**config.mk**
```make
export PLATFORM = ihp-sg13g2
export DESIGN_NAME = serial_subtractor
export DESIGN_NICKNAME = d
export VERILOG_FILES = /design/src/rtl/serial_subtractor.sv
export SDC_FILE = /design/constraint.sdc
export NUM_CORES = 1
export LEC_CHECK = 0
export BUFFER_PORTS_ARGS = -buffer_cell sg13g2_buf_2
export CAP_MARGIN = 20
export CORE_UTILIZATION = 50
export DETAILED_ROUTE_END_ITERATION = 8
export PLACE_DENSITY = 0.86
export SKIP_LAST_GASP = 1
export SYNTH_ARGS = -nofsm -noshare
export SYNTH_HDL_FRONTEND = slang
export SYNTH_SLANG_ARGS = --single-unit
```
**constraint.sdc**
```tcl
create_clock -name clk -period 1.6 [get_ports clk]
set_clock_uncertainty 0.2 [all_clocks]
set_input_delay 0.08 -clock clk [delete_from_list [all_inputs] [get_ports clk]]
set_output_delay 0.08 -clock clk [all_outputs]
set_load 0.005 [all_outputs]
```
**src/rtl/serial_subtractor.sv**
```systemverilog
// Bit-serial subtractor: computes a - b - bin one bit per clock, LSB first,
// and reports the difference, unsigned borrow-out and signed overflow.
module serial_subtractor #(
  parameter int unsigned WIDTH = 16
) (
  input  logic             clk,
  input  logic             rst_n,
  input  logic             start,
  input  logic [WIDTH-1:0] a,
  input  logic [WIDTH-1:0] b,
  input  logic             bin,
  output logic [WIDTH-1:0] d,
  output logic             bout,
  output logic             ovf,
  output logic             busy,
  output logic             done
);

  localparam int unsigned CW = (WIDTH > 1) ? $clog2(WIDTH) : 1;
  localparam logic [CW-1:0] LAST_BIT = CW'(WIDTH - 1);

  typedef enum logic [1:0] {
    S_IDLE = 2'd0,
    S_RUN  = 2'd1,
    S_DONE = 2'd2
  } state_t;

  state_t           r_state;
  state_t           w_state_nxt;
  logic [WIDTH-1:0] r_a;
  logic [WIDTH-1:0] w_a_nxt;
  logic [WIDTH-1:0] r_b;
  logic [WIDTH-1:0] w_b_nxt;
  logic [WIDTH-1:0] r_res;
  logic [WIDTH-1:0] w_res_nxt;
  logic             r_br;
  logic             w_br_nxt;
  logic [CW-1:0]    r_cnt;
  logic [CW-1:0]    w_cnt_nxt;
  logic             r_a_msb;
  logic             w_a_msb_nxt;
  logic             r_b_msb;
  logic             w_b_msb_nxt;
  logic [WIDTH-1:0] r_d;
  logic [WIDTH-1:0] w_d_nxt;
  logic             r_bout;
  logic             w_bout_nxt;
  logic             r_ovf;
  logic             w_ovf_nxt;
  logic             r_busy;
  logic             w_busy_nxt;
  logic             r_done;
  logic             w_done_nxt;

  // Full-subtractor cell on the current LSBs and running borrow
  logic w_diff;
  logic w_borrow;
  assign w_diff   = r_a[0] ^ r_b[0] ^ r_br;
  assign w_borrow = (~r_a[0] & r_b[0]) | (~r_a[0] & r_br) | (r_b[0] & r_br);

  always_comb begin
    w_state_nxt = r_state;
    w_a_nxt     = r_a;
    w_b_nxt     = r_b;
    w_res_nxt   = r_res;
    w_br_nxt    = r_br;
    w_cnt_nxt   = r_cnt;
    w_a_msb_nxt = r_a_msb;
    w_b_msb_nxt = r_b_msb;
    w_d_nxt     = r_d;
    w_bout_nxt  = r_bout;
    w_ovf_nxt   = r_ovf;
    w_busy_nxt  = r_busy;
    w_done_nxt  = 1'b0;

    case (r_state)
      S_IDLE: begin
        w_busy_nxt = 1'b0;
        if (start) begin
          w_a_nxt     = a;
          w_b_nxt     = b;
          w_br_nxt    = bin;
          w_a_msb_nxt = a[WIDTH-1];
          w_b_msb_nxt = b[WIDTH-1];
          w_res_nxt   = '0;
          w_cnt_nxt   = '0;
          w_busy_nxt  = 1'b1;
          w_state_nxt = S_RUN;
        end
      end
      S_RUN: begin
        w_a_nxt   = {1'b0, r_a[WIDTH-1:1]};
        w_b_nxt   = {1'b0, r_b[WIDTH-1:1]};
        w_res_nxt = {w_diff, r_res[WIDTH-1:1]};
        w_br_nxt  = w_borrow;
        if (r_cnt == LAST_BIT) begin
          // Final bit: w_diff is the result MSB, so overflow is decided here
          w_d_nxt     = {w_diff, r_res[WIDTH-1:1]};
          w_bout_nxt  = w_borrow;
          w_ovf_nxt   = (r_a_msb ^ r_b_msb) & (w_diff ^ r_a_msb);
          w_done_nxt  = 1'b1;
          w_state_nxt = S_DONE;
        end else begin
          w_cnt_nxt = r_cnt + CW'(1);
        end
      end
      S_DONE: begin
        w_busy_nxt  = 1'b0;
        w_state_nxt = S_IDLE;
      end
      default: begin
        w_busy_nxt  = 1'b0;
        w_state_nxt = S_IDLE;
      end
    endcase
  end

  always_ff @(posedge clk or negedge rst_n) begin
    if (!rst_n) begin
      r_state <= S_IDLE;
      r_a     <= '0;
      r_b     <= '0;
      r_res   <= '0;
      r_br    <= 1'b0;
      r_cnt   <= '0;
      r_a_msb <= 1'b0;
      r_b_msb <= 1'b0;
      r_d     <= '0;
      r_bout  <= 1'b0;
      r_ovf   <= 1'b0;
      r_busy  <= 1'b0;
      r_done  <= 1'b0;
    end else begin
      r_state <= w_state_nxt;
      r_a     <= w_a_nxt;
      r_b     <= w_b_nxt;
      r_res   <= w_res_nxt;
      r_br    <= w_br_nxt;
      r_cnt   <= w_cnt_nxt;
      r_a_msb <= w_a_msb_nxt;
      r_b_msb <= w_b_msb_nxt;
      r_d     <= w_d_nxt;
      r_bout  <= w_bout_nxt;
      r_ovf   <= w_ovf_nxt;
      r_busy  <= w_busy_nxt;
      r_done  <= w_done_nxt;
    end
  end

  assign d    = r_d;
  assign bout = r_bout;
  assign ovf  = r_ovf;
  assign busy = r_busy;
  assign done = r_done;

endmodule

```
==> reports/qor.yml, run 1 <==
area_growth_pct: 25.5
dpl_worst_slack_ns: 0.211
num_vias: 2752
regArea_mm2: 0.00372
cts.htree.levels: 4
clock_latency_ns: 0.33
cts_sinks: 76
drive_gt1_share_pct: 17.6
syn-mean-instance-area_um2: 19.0
cts_tree: "done"
powerDensity_mw_per_mm2: 860
drt_iter0_drc: 257
reg2reg_depth: 5
die_x_um: 145
worst_ir_drop_vdd_mv: 6.13
root_buffer: "buf_4"
cts.clk_slew.worst_paths_ns: 0.03
cp-end-kind: "register"
numCtsBuffers: 17
cp-startpoint: "start"
drt-total-wl_mm: 11.2
startpoint_type: "input pin"
hold_viol: 0
layout_setup_ws_ns: 0.156
crit_path_top_delay_cell: "dlygate4sd3_1"
rsz0062_at_grt: "no"
crit_end: "r_a[6]$_DFFE_PN0P_"
via_per_inst: 6.12
rrSetupSlack_ns: 0.19
antennaDiodeCount: 0
n_tap_cell: 0
slew_headroom_pct: 83.8
hold_class: "reg -> reg"
fin_crit_sh_pct: 90.3
wl_per_cell_um: 25.0
status: "complete, but fails checks"
cp_cell_sequence: "dlygate4sd3_1, buf_2, o21ai_1, buf_1, buf_2, nand2_1, o21ai_1"
drtAntennaViolNets: 0
drv_fanout: 1
netlist_instances: 321
r2r-start: "r_state[0]$_DFFE_PN0P_"
dp.cells: 394
core-area_mm2: 0.0116
ys_types: 22
path_class: "in -> reg"
clock_path_buffers: 2
fmax_mhz: 692
nets: 484
grt_max_degree: 17
grt_overflow_total: 0
worst-path-buf-inv: 4
dieArea_mm2: 0.0212
grt_antenna_before_repair: 0
hold_ws_ns: 0.0856
rows: 28
cp.depth: 7
metal4_length_um: 542
ys_seq_area_share_pct: 61.1
grt_pass1_vias: 2788
syn_area_mm2: 0.00610
multi_input_area_mm2: 0.00200
slew_violations: 0
leakagePower_nw: 313
fillers: 518
place_hpwl_mm: 7.92
synth_fp_nets: 357
power_mw: 6.58
drt_pass1_iterations: 4
finalSetupTns_ns: 0
fin_cells: 450
grt_pass1_wl_mm: 18.1
pin_count: 56
drc: 0
cts_resized: 0
initial_utilization_pct: 52.4
violations: "fanout limit"
maxCapViolations: 0
cpPeakStageDelay_ns: 0.36
place.gp.congestion: 0.505
critPathArrivalTime_ns: 1.44
finalSetupViolCount: 0
critical_path_required_ns: 1.59
r2r_end: "r_a[6]$_DFFE_PN0P_"
critPathMaxFanout: 8
grtUsageTotal_pct: 7.61
cp_top_family: "buffers and inverters"
worstMarginPinSlew_ns: 0.406
final.min_clock_period_ns: 1.44
io_buffers: 55
ys_seq_elements: 76
fp.dieH_um: 145
yosysWarningCount: 1
wirelength_metal2_mm: 5.97
dr_wl_metal3_mm: 4.73
through the flow:
step / cell area (µm²) / util [%]
2_1_floorplan: 6100 / -
3_3_place_gp: 6670 / 57.3
3_5_place_dp: 6670 / 57.3
4_1_cts: 7660 / 65.8
5_1_grt: 7660 / 65.8
6_report: 7660 / 65.8
power by group:
part | internal [mW] | switching, mW
Sequential | 3.63 | 0.307
Clock | 0.760 | 0.474
Combinational | 0.691 | 0.717
state kept, by name, summed over array words and instances, names as in the netlist, 2 cells and up:
name / count
r_a: 16
r_res: 15
r_state: 2
d: 16
r_b: 16
r_cnt: 4
tightest hold or removal path, delay by kind of cell (launching register included):
family	cells	cell delay, ns
AOI/OAI and AO/OA	1	0.04
and+or+nand+nor	1	0.04
DFF	1	0.18
layout by cell type, fill, tap and decap left out, drive strengths merged:
| master | n |
|---|---|
| buf | 116 |
| dfrbpq | 76 |
| nand2 | 38 |
| a21oi | 5 |
| dlygate4sd3 | 35 |
| and2 | 1 |
| nand3 | 1 |
| o21ai | 39 |
| mux2 | 19 |
| nand2b | 6 |
| a22oi | 46 |
| nor2 | 6 |
| xnor2 | 2 |
| a221oi | 1 |
| nor2b | 31 |
| xor2 | 1 |
| inv | 26 |
| nor3 | 1 |
area by class of cell:
cell class	count	area share, %
Clock buffer	17	5.12
Clock inverter	4	0.284
Multi-Input combinational cell	197	26.1
Timing Repair Buffer	134	18.2
Inverter	22	1.64
Sequential cell	76	48.6
cell families (layout without fill, tap and decap cells):
logic type	count (synthesis)	in the layout	share of synthesized area, %
compound gates	91	91	15.0
simple gates	84	84	11.4
flops	76	76	61.1
buf+inv	48	177	6.19
mux	19	19	5.65
xor+xnor	3	3	0.714
layer usage:
layer   track usage [%]  part of all wire, %
Metal2             20.5                   53
Metal3             11.0                   42
Metal4            0.196                  4.8
Metal5                0                    0
worst min-delay path by stage:
stage / endpoint / cells past startpoint / start / slack (ns)
2_1_floorplan: bout$_DFFE_PN0P_ / 0 / rst_n / -0.02
3_3_place_gp: r_b[15]$_DFFE_PN0P_ / 3 / b[15] / 0.06
3_5_place_dp: r_a[15]$_DFFE_PN0P_ / 3 / a[15] / 0.07
4_1_cts: r_a[6]$_DFFE_PN0P_ / 2 / r_a[6]$_DFFE_PN0P_ / 0.09
5_1_grt: d[14]$_DFFE_PN0P_ / 2 / rst_n / 0.1
6_report: r_b[10]$_DFFE_PN0P_ / 2 / r_b[10]$_DFFE_PN0P_ / 0.09
Yosys cell counts:
library cell | instances | area [µm²]
nand3_1 | 1 | 9.07
nor2b_1 | 31 | 281
and2_1 | 1 | 9.07
a221oi_1 | 1 | 14.5
inv_4 | 1 | 10.9
nand2b_1 | 4 | 36.3
xnor2_1 | 2 | 29.0
buf_1 | 15 | 109
nor2_2 | 1 | 10.9
dfrbpq_1 | 76 | 3720
mux2_1 | 19 | 345
inv_1 | 21 | 114
nor2_1 | 5 | 36.3
nand2_1 | 38 | 276
nor3_1 | 1 | 9.07
a21oi_1 | 5 | 45.4
buf_8 | 3 | 70.8
xor2_1 | 1 | 14.5
a22oi_1 | 46 | 499
nand2b_2 | 2 | 29.0
buf_2 | 8 | 72.6
o21ai_1 | 39 | 354
repair_timing:
item,CTS,global route
hold buffers,35,0
setup buffers,0,0
hold endpoints to repair,45,0
Note: power is estimated with default switching activity, not from simulation.
==> run 2, diff against run 1 <==
--- a/config.mk
+++ b/config.mk
@@ -10,6 +10,7 @@
 export CORE_UTILIZATION = 50
 export DETAILED_ROUTE_END_ITERATION = 8
 export PLACE_DENSITY = 0.86
+export SETUP_SLACK_MARGIN = 0.2
 export SKIP_LAST_GASP = 1
 export SYNTH_ARGS = -nofsm -noshare
 export SYNTH_HDL_FRONTEND = slang
==> run 2 against run 1 <==
  * The flow still finishes with violations (fanout limit)
  * Non-clock buffer count is 5 higher
  * Die area is the same
  * Maximum frequency up 8.2%
  * Register-to-register slack improved by 0.07 ns
  * Core utilization up 0.55 points
==> reports/qor.yml, run 2 (synthesized netlist as in run 1, its figures left out) <==
cts_sinks: 76  # unchanged
area_growth_pct: 26.6
routed.top_layer: "Metal5"
fin_cells: 455  # +1.1%
wirelength_metal2_mm: 6.27  # +5.0%
worst_ir_drop_vdd_mv: 8.35  # +36%
pin_count: 56  # unchanged
via_per_inst: 6.11  # -0.16%
drv_fanout: 1  # unchanged
antennaDiodeCount: 0  # unchanged
cts_tree: "done"
grt_overflow_total: 0  # unchanged
finalSetupTns_ns: 0  # unchanged
drt-total-wl_mm: 11.5  # +1.9%
dieArea_mm2: 0.0212  # unchanged
cpPeakStageDelay_ns: 0.40  # +0.04 ns
maxCapViolations: 0  # unchanged
fp.dieH_um: 145  # unchanged
die_x_um: 145  # unchanged
critPathMaxFanout: 6  # -2
hold_class: "reg -> reg"
worst-path-buf-inv: 2  # -2
n_tap_cell: 0  # unchanged
dr_wl_metal3_mm: 4.77  # +0.87%
crit_path_top_delay_cell: "dlygate4sd3_1"
grt_pass1_vias: 2799  # +0.39%
p_clk_share_pct: 18.6  # -0.2 points
violations: "fanout limit"
layout_common_cells: "dfrbpq_1, buf_2, a22oi_1, o21ai_1, nand2_1"
cts.htree.levels: 4  # unchanged
internal_power_mw: 5.13  # +0.86%
cp-end-kind: "register"
grt_pass1_wl_mm: 18.3  # +1.2%
p_seq_share_pct: 59.2  # -0.7 points
fin_crit_sh_pct: 83.5  # -6.8 points
io_buffers: 55  # unchanged
fmax_mhz: 749  # +8.2%
drt_iter0_drc: 297  # +16%
rsz0062_at_grt: "no"
place_hpwl_mm: 7.92  # unchanged
metal4_length_um: 383  # -29%
slew_violations: 0  # unchanged
root_buffer: "buf_4"
final.min_clock_period_ns: 1.34  # -0.109 ns
numCtsBuffers: 17  # unchanged
nets: 489  # +1.0%
hold_viol: 0  # unchanged
critPathArrivalTime_ns: 1.33  # -0.11 ns
hold_ws_ns: 0.0858  # +0.000122 ns
worstMarginPinSlew_ns: 0.239  # -0.167 ns
wl_per_cell_um: 25.2  # +0.83%
startpoint_type: "register"
dp.cells: 394  # unchanged
core-area_mm2: 0.0116  # unchanged
combPwrFrac_pct: 22.2  # +0.8 points
status: "complete, but fails checks"
rows: 28  # unchanged
clock_path_buffers: 2  # unchanged
critical_path_required_ns: 1.60  # about the same
grtUsageTotal_pct: 7.71  # +0.10 points
cts.clk_slew.worst_paths_ns: 0.03  # about the same
cp_top_family: "buffers and inverters"
p_switching_mw: 1.52  # +1.6%
grt_antenna_before_repair: 0  # unchanged
drt_pass1_iterations: 5  # +1
num_vias: 2778  # +0.94%
drtAntennaViolNets: 0  # unchanged
drc: 0  # unchanged
finalSetupViolCount: 0  # unchanged
drive_gt1_share_pct: 19.3  # +1.8 points
initial_utilization_pct: 52.4  # unchanged
final_common_cell: "dfrbpq_1"
powerDensity_mw_per_mm2: 861  # +0.19%
grt_max_degree: 17  # unchanged
leakagePower_nw: 311  # -0.53%
clock_latency_ns: 0.33  # about the same
path_class: "reg -> reg"
place.gp.congestion: 0.505  # unchanged
cp_cell_sequence: "buf_1, nor2b_1, a22oi_1, dlygate4sd3_1, o21ai_1"
p_sw_share_pct: 22.9  # +0.13 points
slew_headroom_pct: 90.5  # +6.7 points
[run 2: changes by cell type in the layout (fill, tap and decap cells not counted)]
cell	previous run	this run
nor2b_1	31	30
buf_2	58	66
nor2b_2	0	1
dlygate4sd3_1	35	36
buf_1	41	37
[run 2: cell type report]
| type | count | area (µm²) |
|---|---|---|
| sequential | 76 | 3720 |
| clock buffer | 17 | 392 |
| fill | 508 | 3910 |
| multi-input combinational | 197 | 2000 |
| timing repair buffer | 139 | 1460 |
| clock inverter | 4 | 21.8 |
| inverter | 22 | 125 |
[run 2: repair_timing]
item                                   CTS  global route
pin swaps                                0             1
setup buffers                            0             4
hold buffers                            36             0
endpoints found under the hold margin   45             0
setup endpoints to repair                1            46
resized for setup                        1             7
[run 2: final timing paths]
kind                                        startpoint                  to  depth (start not counted)  slack (ns)
worst max-delay path            r_state[0]$_DFFE_PN0P_  r_b[5]$_DFFE_PN0P_                          5        0.26
worst min-delay path                r_b[8]$_DFFE_PN0P_  r_b[8]$_DFFE_PN0P_                          2        0.09
worst max register to register  r_state[0]$_DFFE_PN0P_  r_b[5]$_DFFE_PN0P_                          5        0.26
worst min register to register      r_b[8]$_DFFE_PN0P_  r_b[8]$_DFFE_PN0P_                          2        0.09
max in group asynchronous                        rst_n  r_a[2]$_DFFE_PN0P_                          4        0.56
min in group asynchronous                        rst_n   d[14]$_DFFE_PN0P_                          2        0.12
[run 2: metrics by stage]
stage	area, µm²	setup slack [ns]	utilization, %	total power, mW
floorplan	6100	0.457	-	4.78
global placement	6670	0.272	57.3	5.19
detailed placement	6670	0.211	57.3	5.30
CTS	7670	0.208	66.0	6.62
global route	7720	0.169	66.4	6.98
finish	7720	0.265	66.4	6.65
[run 2: power groups by stage]
stage          sequential [mW]  clock [mW]  combinational (mW)
4_1_cts                   3.94        1.25                1.43
3_3_place_gp              3.93           0                1.26
5_1_grt                   4.01        1.33                1.64
2_1_floorplan             3.87           0               0.919
6_report                  3.94        1.24                1.47
3_5_place_dp              3.96           0                1.34
[run 2: worst register-to-register path, stage delays in order, from the launching register on]
cell	delay, ns
dfrbpq_1	0.20
buf_1	0.13
nor2b_1	0.09
a22oi_1	0.08
dlygate4sd3_1	0.40
o21ai_1	0.10
[run 2: routing by layer]
metal	GRT usage, %	vias up
Metal1	-	1434
Metal2	20.7	1268
Metal3	11.2	72
Metal4	0.196	4
Metal5	0	-
==> run 3, diff against run 2 <==
--- a/config.mk
+++ b/config.mk
@@ -9,7 +9,7 @@
 export CAP_MARGIN = 20
 export CORE_UTILIZATION = 50
 export DETAILED_ROUTE_END_ITERATION = 8
-export PLACE_DENSITY = 0.86
+export PLACE_DENSITY = 0.89
 export SETUP_SLACK_MARGIN = 0.2
 export SKIP_LAST_GASP = 1
 export SYNTH_ARGS = -nofsm -noshare
==> constraint.sdc (replaced) <==
create_clock -name clk -period 1.15 [get_ports clk]
set_clock_uncertainty 0.2 [all_clocks]
set_input_delay 0.0575 -clock clk [delete_from_list [all_inputs] [get_ports clk]]
set_output_delay 0.0575 -clock clk [all_outputs]
set_load 0.005 [all_outputs]
==> run 3 against run 2 <==
  * The run still ends with fanout limit unresolved
  * Global-route usage rose by 0.071 points
  * Hold slack got worse by 0.075 ns
  * Worst setup slack got worse by 0.24 ns
  * First-iteration DRC count fell by 6.4%
  * Via count rose by 5.9%
  * Flip-flop and latch count did not move
  * Highest routed layer unchanged
==> reports/qor.yml, run 3 (synthesized netlist as in run 1, its figures left out) <==
critPathArrivalTime_ns: 1.14  # -0.19 ns
critical_path_required_ns: 1.16  # -0.44 ns
place_hpwl_mm: 8.25  # +4.1%
io_buffers: 55  # unchanged
hold_class: "in -> reg"
pin_count: 56  # unchanged
layout_common_cells: "dfrbpq_1, buf_2, a22oi_1, o21ai_1, dlygate4sd3_1"
area_growth_pct: 39.2
multi_input_area_mm2: 0.00216  # +7.9%
via_per_inst: 6.09  # -0.27%
worstMarginPinSlew_ns: 0.231  # -0.00792 ns
drt_iter0_drc: 278  # -6.4%
cp-end-kind: "register"
slew_headroom_pct: 90.8  # +0.32 points
fmax_mhz: 887  # +19%
maxCapViolations: 0  # unchanged
fin_crit_sh_pct: 98.0  # +15 points
dieArea_mm2: 0.0212  # unchanged
nets: 517  # +5.7%
worst_ir_drop_vdd_mv: 10.8  # +30%
leakagePower_nw: 282  # -9.2%
final_area_mm2: 0.00849  # +10%
num_vias: 2941  # +5.9%
drc: 0  # unchanged
critPathMaxFanout: 5  # -1
crit_path_top_delay_cell: "dfrbpq_2"
wl_per_cell_um: 26.5  # +5.4%
hold_viol: 0  # unchanged
finalSetupViolCount: 0  # unchanged
path_class: "reg -> reg"
rsz0062_at_grt: "yes"
violations: "fanout limit"
cpPeakStageDelay_ns: 0.21  # -0.19 ns
grt_max_degree: 17  # unchanged
drive_gt1_share_pct: 33.3  # +14 points
worst-path-buf-inv: 1  # -1
slew_violations: 0  # unchanged
cts_sinks: 76  # unchanged
final_common_cell: "dfrbpq_1"
drt-total-wl_mm: 12.8  # +12%
final.min_clock_period_ns: 1.13  # -0.209 ns
power_mw: 9.90  # +49%
root_buffer: "buf_4"
initial_utilization_pct: 52.4  # unchanged
fillers: 446  # -12%
fp.dieH_um: 145  # unchanged
drt_pass1_iterations: 4  # -1
core-area_mm2: 0.0116  # unchanged
grtUsageTotal_pct: 7.78  # +0.071 points
cts.htree.levels: 4  # unchanged
placed_cell_area_mm2: 0.00708  # +6.2%
clock_latency_ns: 0.33  # about the same
cp_cell_sequence: "buf_8, nor2_1, and2_2, o21ai_1, mux2_1"
numCtsBuffers: 17  # unchanged
place.gp.congestion: 0.489  # -3.2%
rows: 28  # unchanged
hold_ws_ns: 0.0108  # -0.0749 ns
grt_pass1_wl_mm: 18.7  # +2.2%
die_x_um: 145  # unchanged
antennaDiodeCount: 0  # unchanged
startpoint_type: "register"
powerDensity_mw_per_mm2: 1170  # +35%
grt_overflow_total: 0  # unchanged
drv_fanout: 1  # unchanged
n_tap_cell: 0  # unchanged
status: "complete, but fails checks"
regArea_mm2: 0.00373  # +0.19%
grt_antenna_before_repair: 0  # unchanged
cp_top_family: "simple AND/OR/NAND/NOR gates"
grt_pass1_vias: 2911  # +4.0%
cts.clk_slew.worst_paths_ns: 0.03  # about the same
drtAntennaViolNets: 0  # unchanged
clock_path_buffers: 2  # unchanged
cts_tree: "done"
run 3: cell types whose count changed in the layout (fill, tap and decap cells not counted), sizes merged:
cell,change
buf,+25
dlygate4sd3,+3
run 3: path summary, 6_finish.rpt:
path,depth (start not counted),end,slack (ns),startpoint
min reg2reg,2,r_a[9]$_DFFE_PN0P_,0.09,r_a[9]$_DFFE_PN0P_
min,5,r_br$_DFFE_PN0P_,0.01,start
max,5,r_cnt[2]$_DFFE_PN0P_,0.02,r_state[1]$_DFFE_PN0P_
max reg2reg,5,r_cnt[2]$_DFFE_PN0P_,0.02,r_state[1]$_DFFE_PN0P_
min in group asynchronous,2,d[9]$_DFFE_PN0P_,0.07,rst_n
max in group asynchronous,4,r_b[15]$_DFFE_PN0P_,0.27,rst_n
run 3: report_power, final:
| part | internal (mW) | total, mW | switching [mW] |
|---|---|---|---|
| sequential | 5.06 | 5.55 | 0.487 |
| combinational | 1.41 | 2.61 | 1.20 |
| clock | 1.06 | 1.74 | 0.680 |
run 3: area by class of cell:
cell class | instances | share of cell area, %
Clock buffer | 17 | 4.62
Clock inverter | 4 | 0.256
Inverter | 22 | 1.47
Multi-Input combinational cell | 197 | 25.4
Sequential cell | 76 | 43.9
Timing Repair Buffer | 167 | 24.3
run 3: worst reg2reg max path: stages, from the launching register on:
cell      delay (ns)
dfrbpq_2        0.21
buf_8           0.09
nor2_1          0.10
and2_2          0.17
o21ai_1         0.09
mux2_1          0.14
run 3: per-stage QoR:
stage / setup TNS [ns] / utilization (%) / std cells / setup slack (ns)
3_3_place_gp: 0 / 60.9 / 407 / 0.0605
4_1_cts: 0 / 71.0 / 474 / 0.0714
2_1_floorplan: 0 / - / 321 / 0.0174
5_1_grt: -0.200 / 73.0 / 483 / -0.0323
6_report: 0 / 73.0 / 483 / 0.0231
3_5_place_dp: 0 / 60.9 / 407 / 0.0211
run 3: routing by layer:
metal   track usage (%)  vias up  routed length [µm]
Metal1                -     1496                   -
Metal2             21.1     1337                6960
Metal3             11.1      102                4970
Metal4            0.240        6                 842
Metal5                0        -                  49
run 3: repair_timing:
item | CTS | global route
setup buffers | 12 | 4
hold buffers | 34 | 5
pin swaps | 7 | 14
setup endpoints to repair | 76 | 76
resized for setup | 24 | 18
endpoints found under the hold margin | 59 | 8
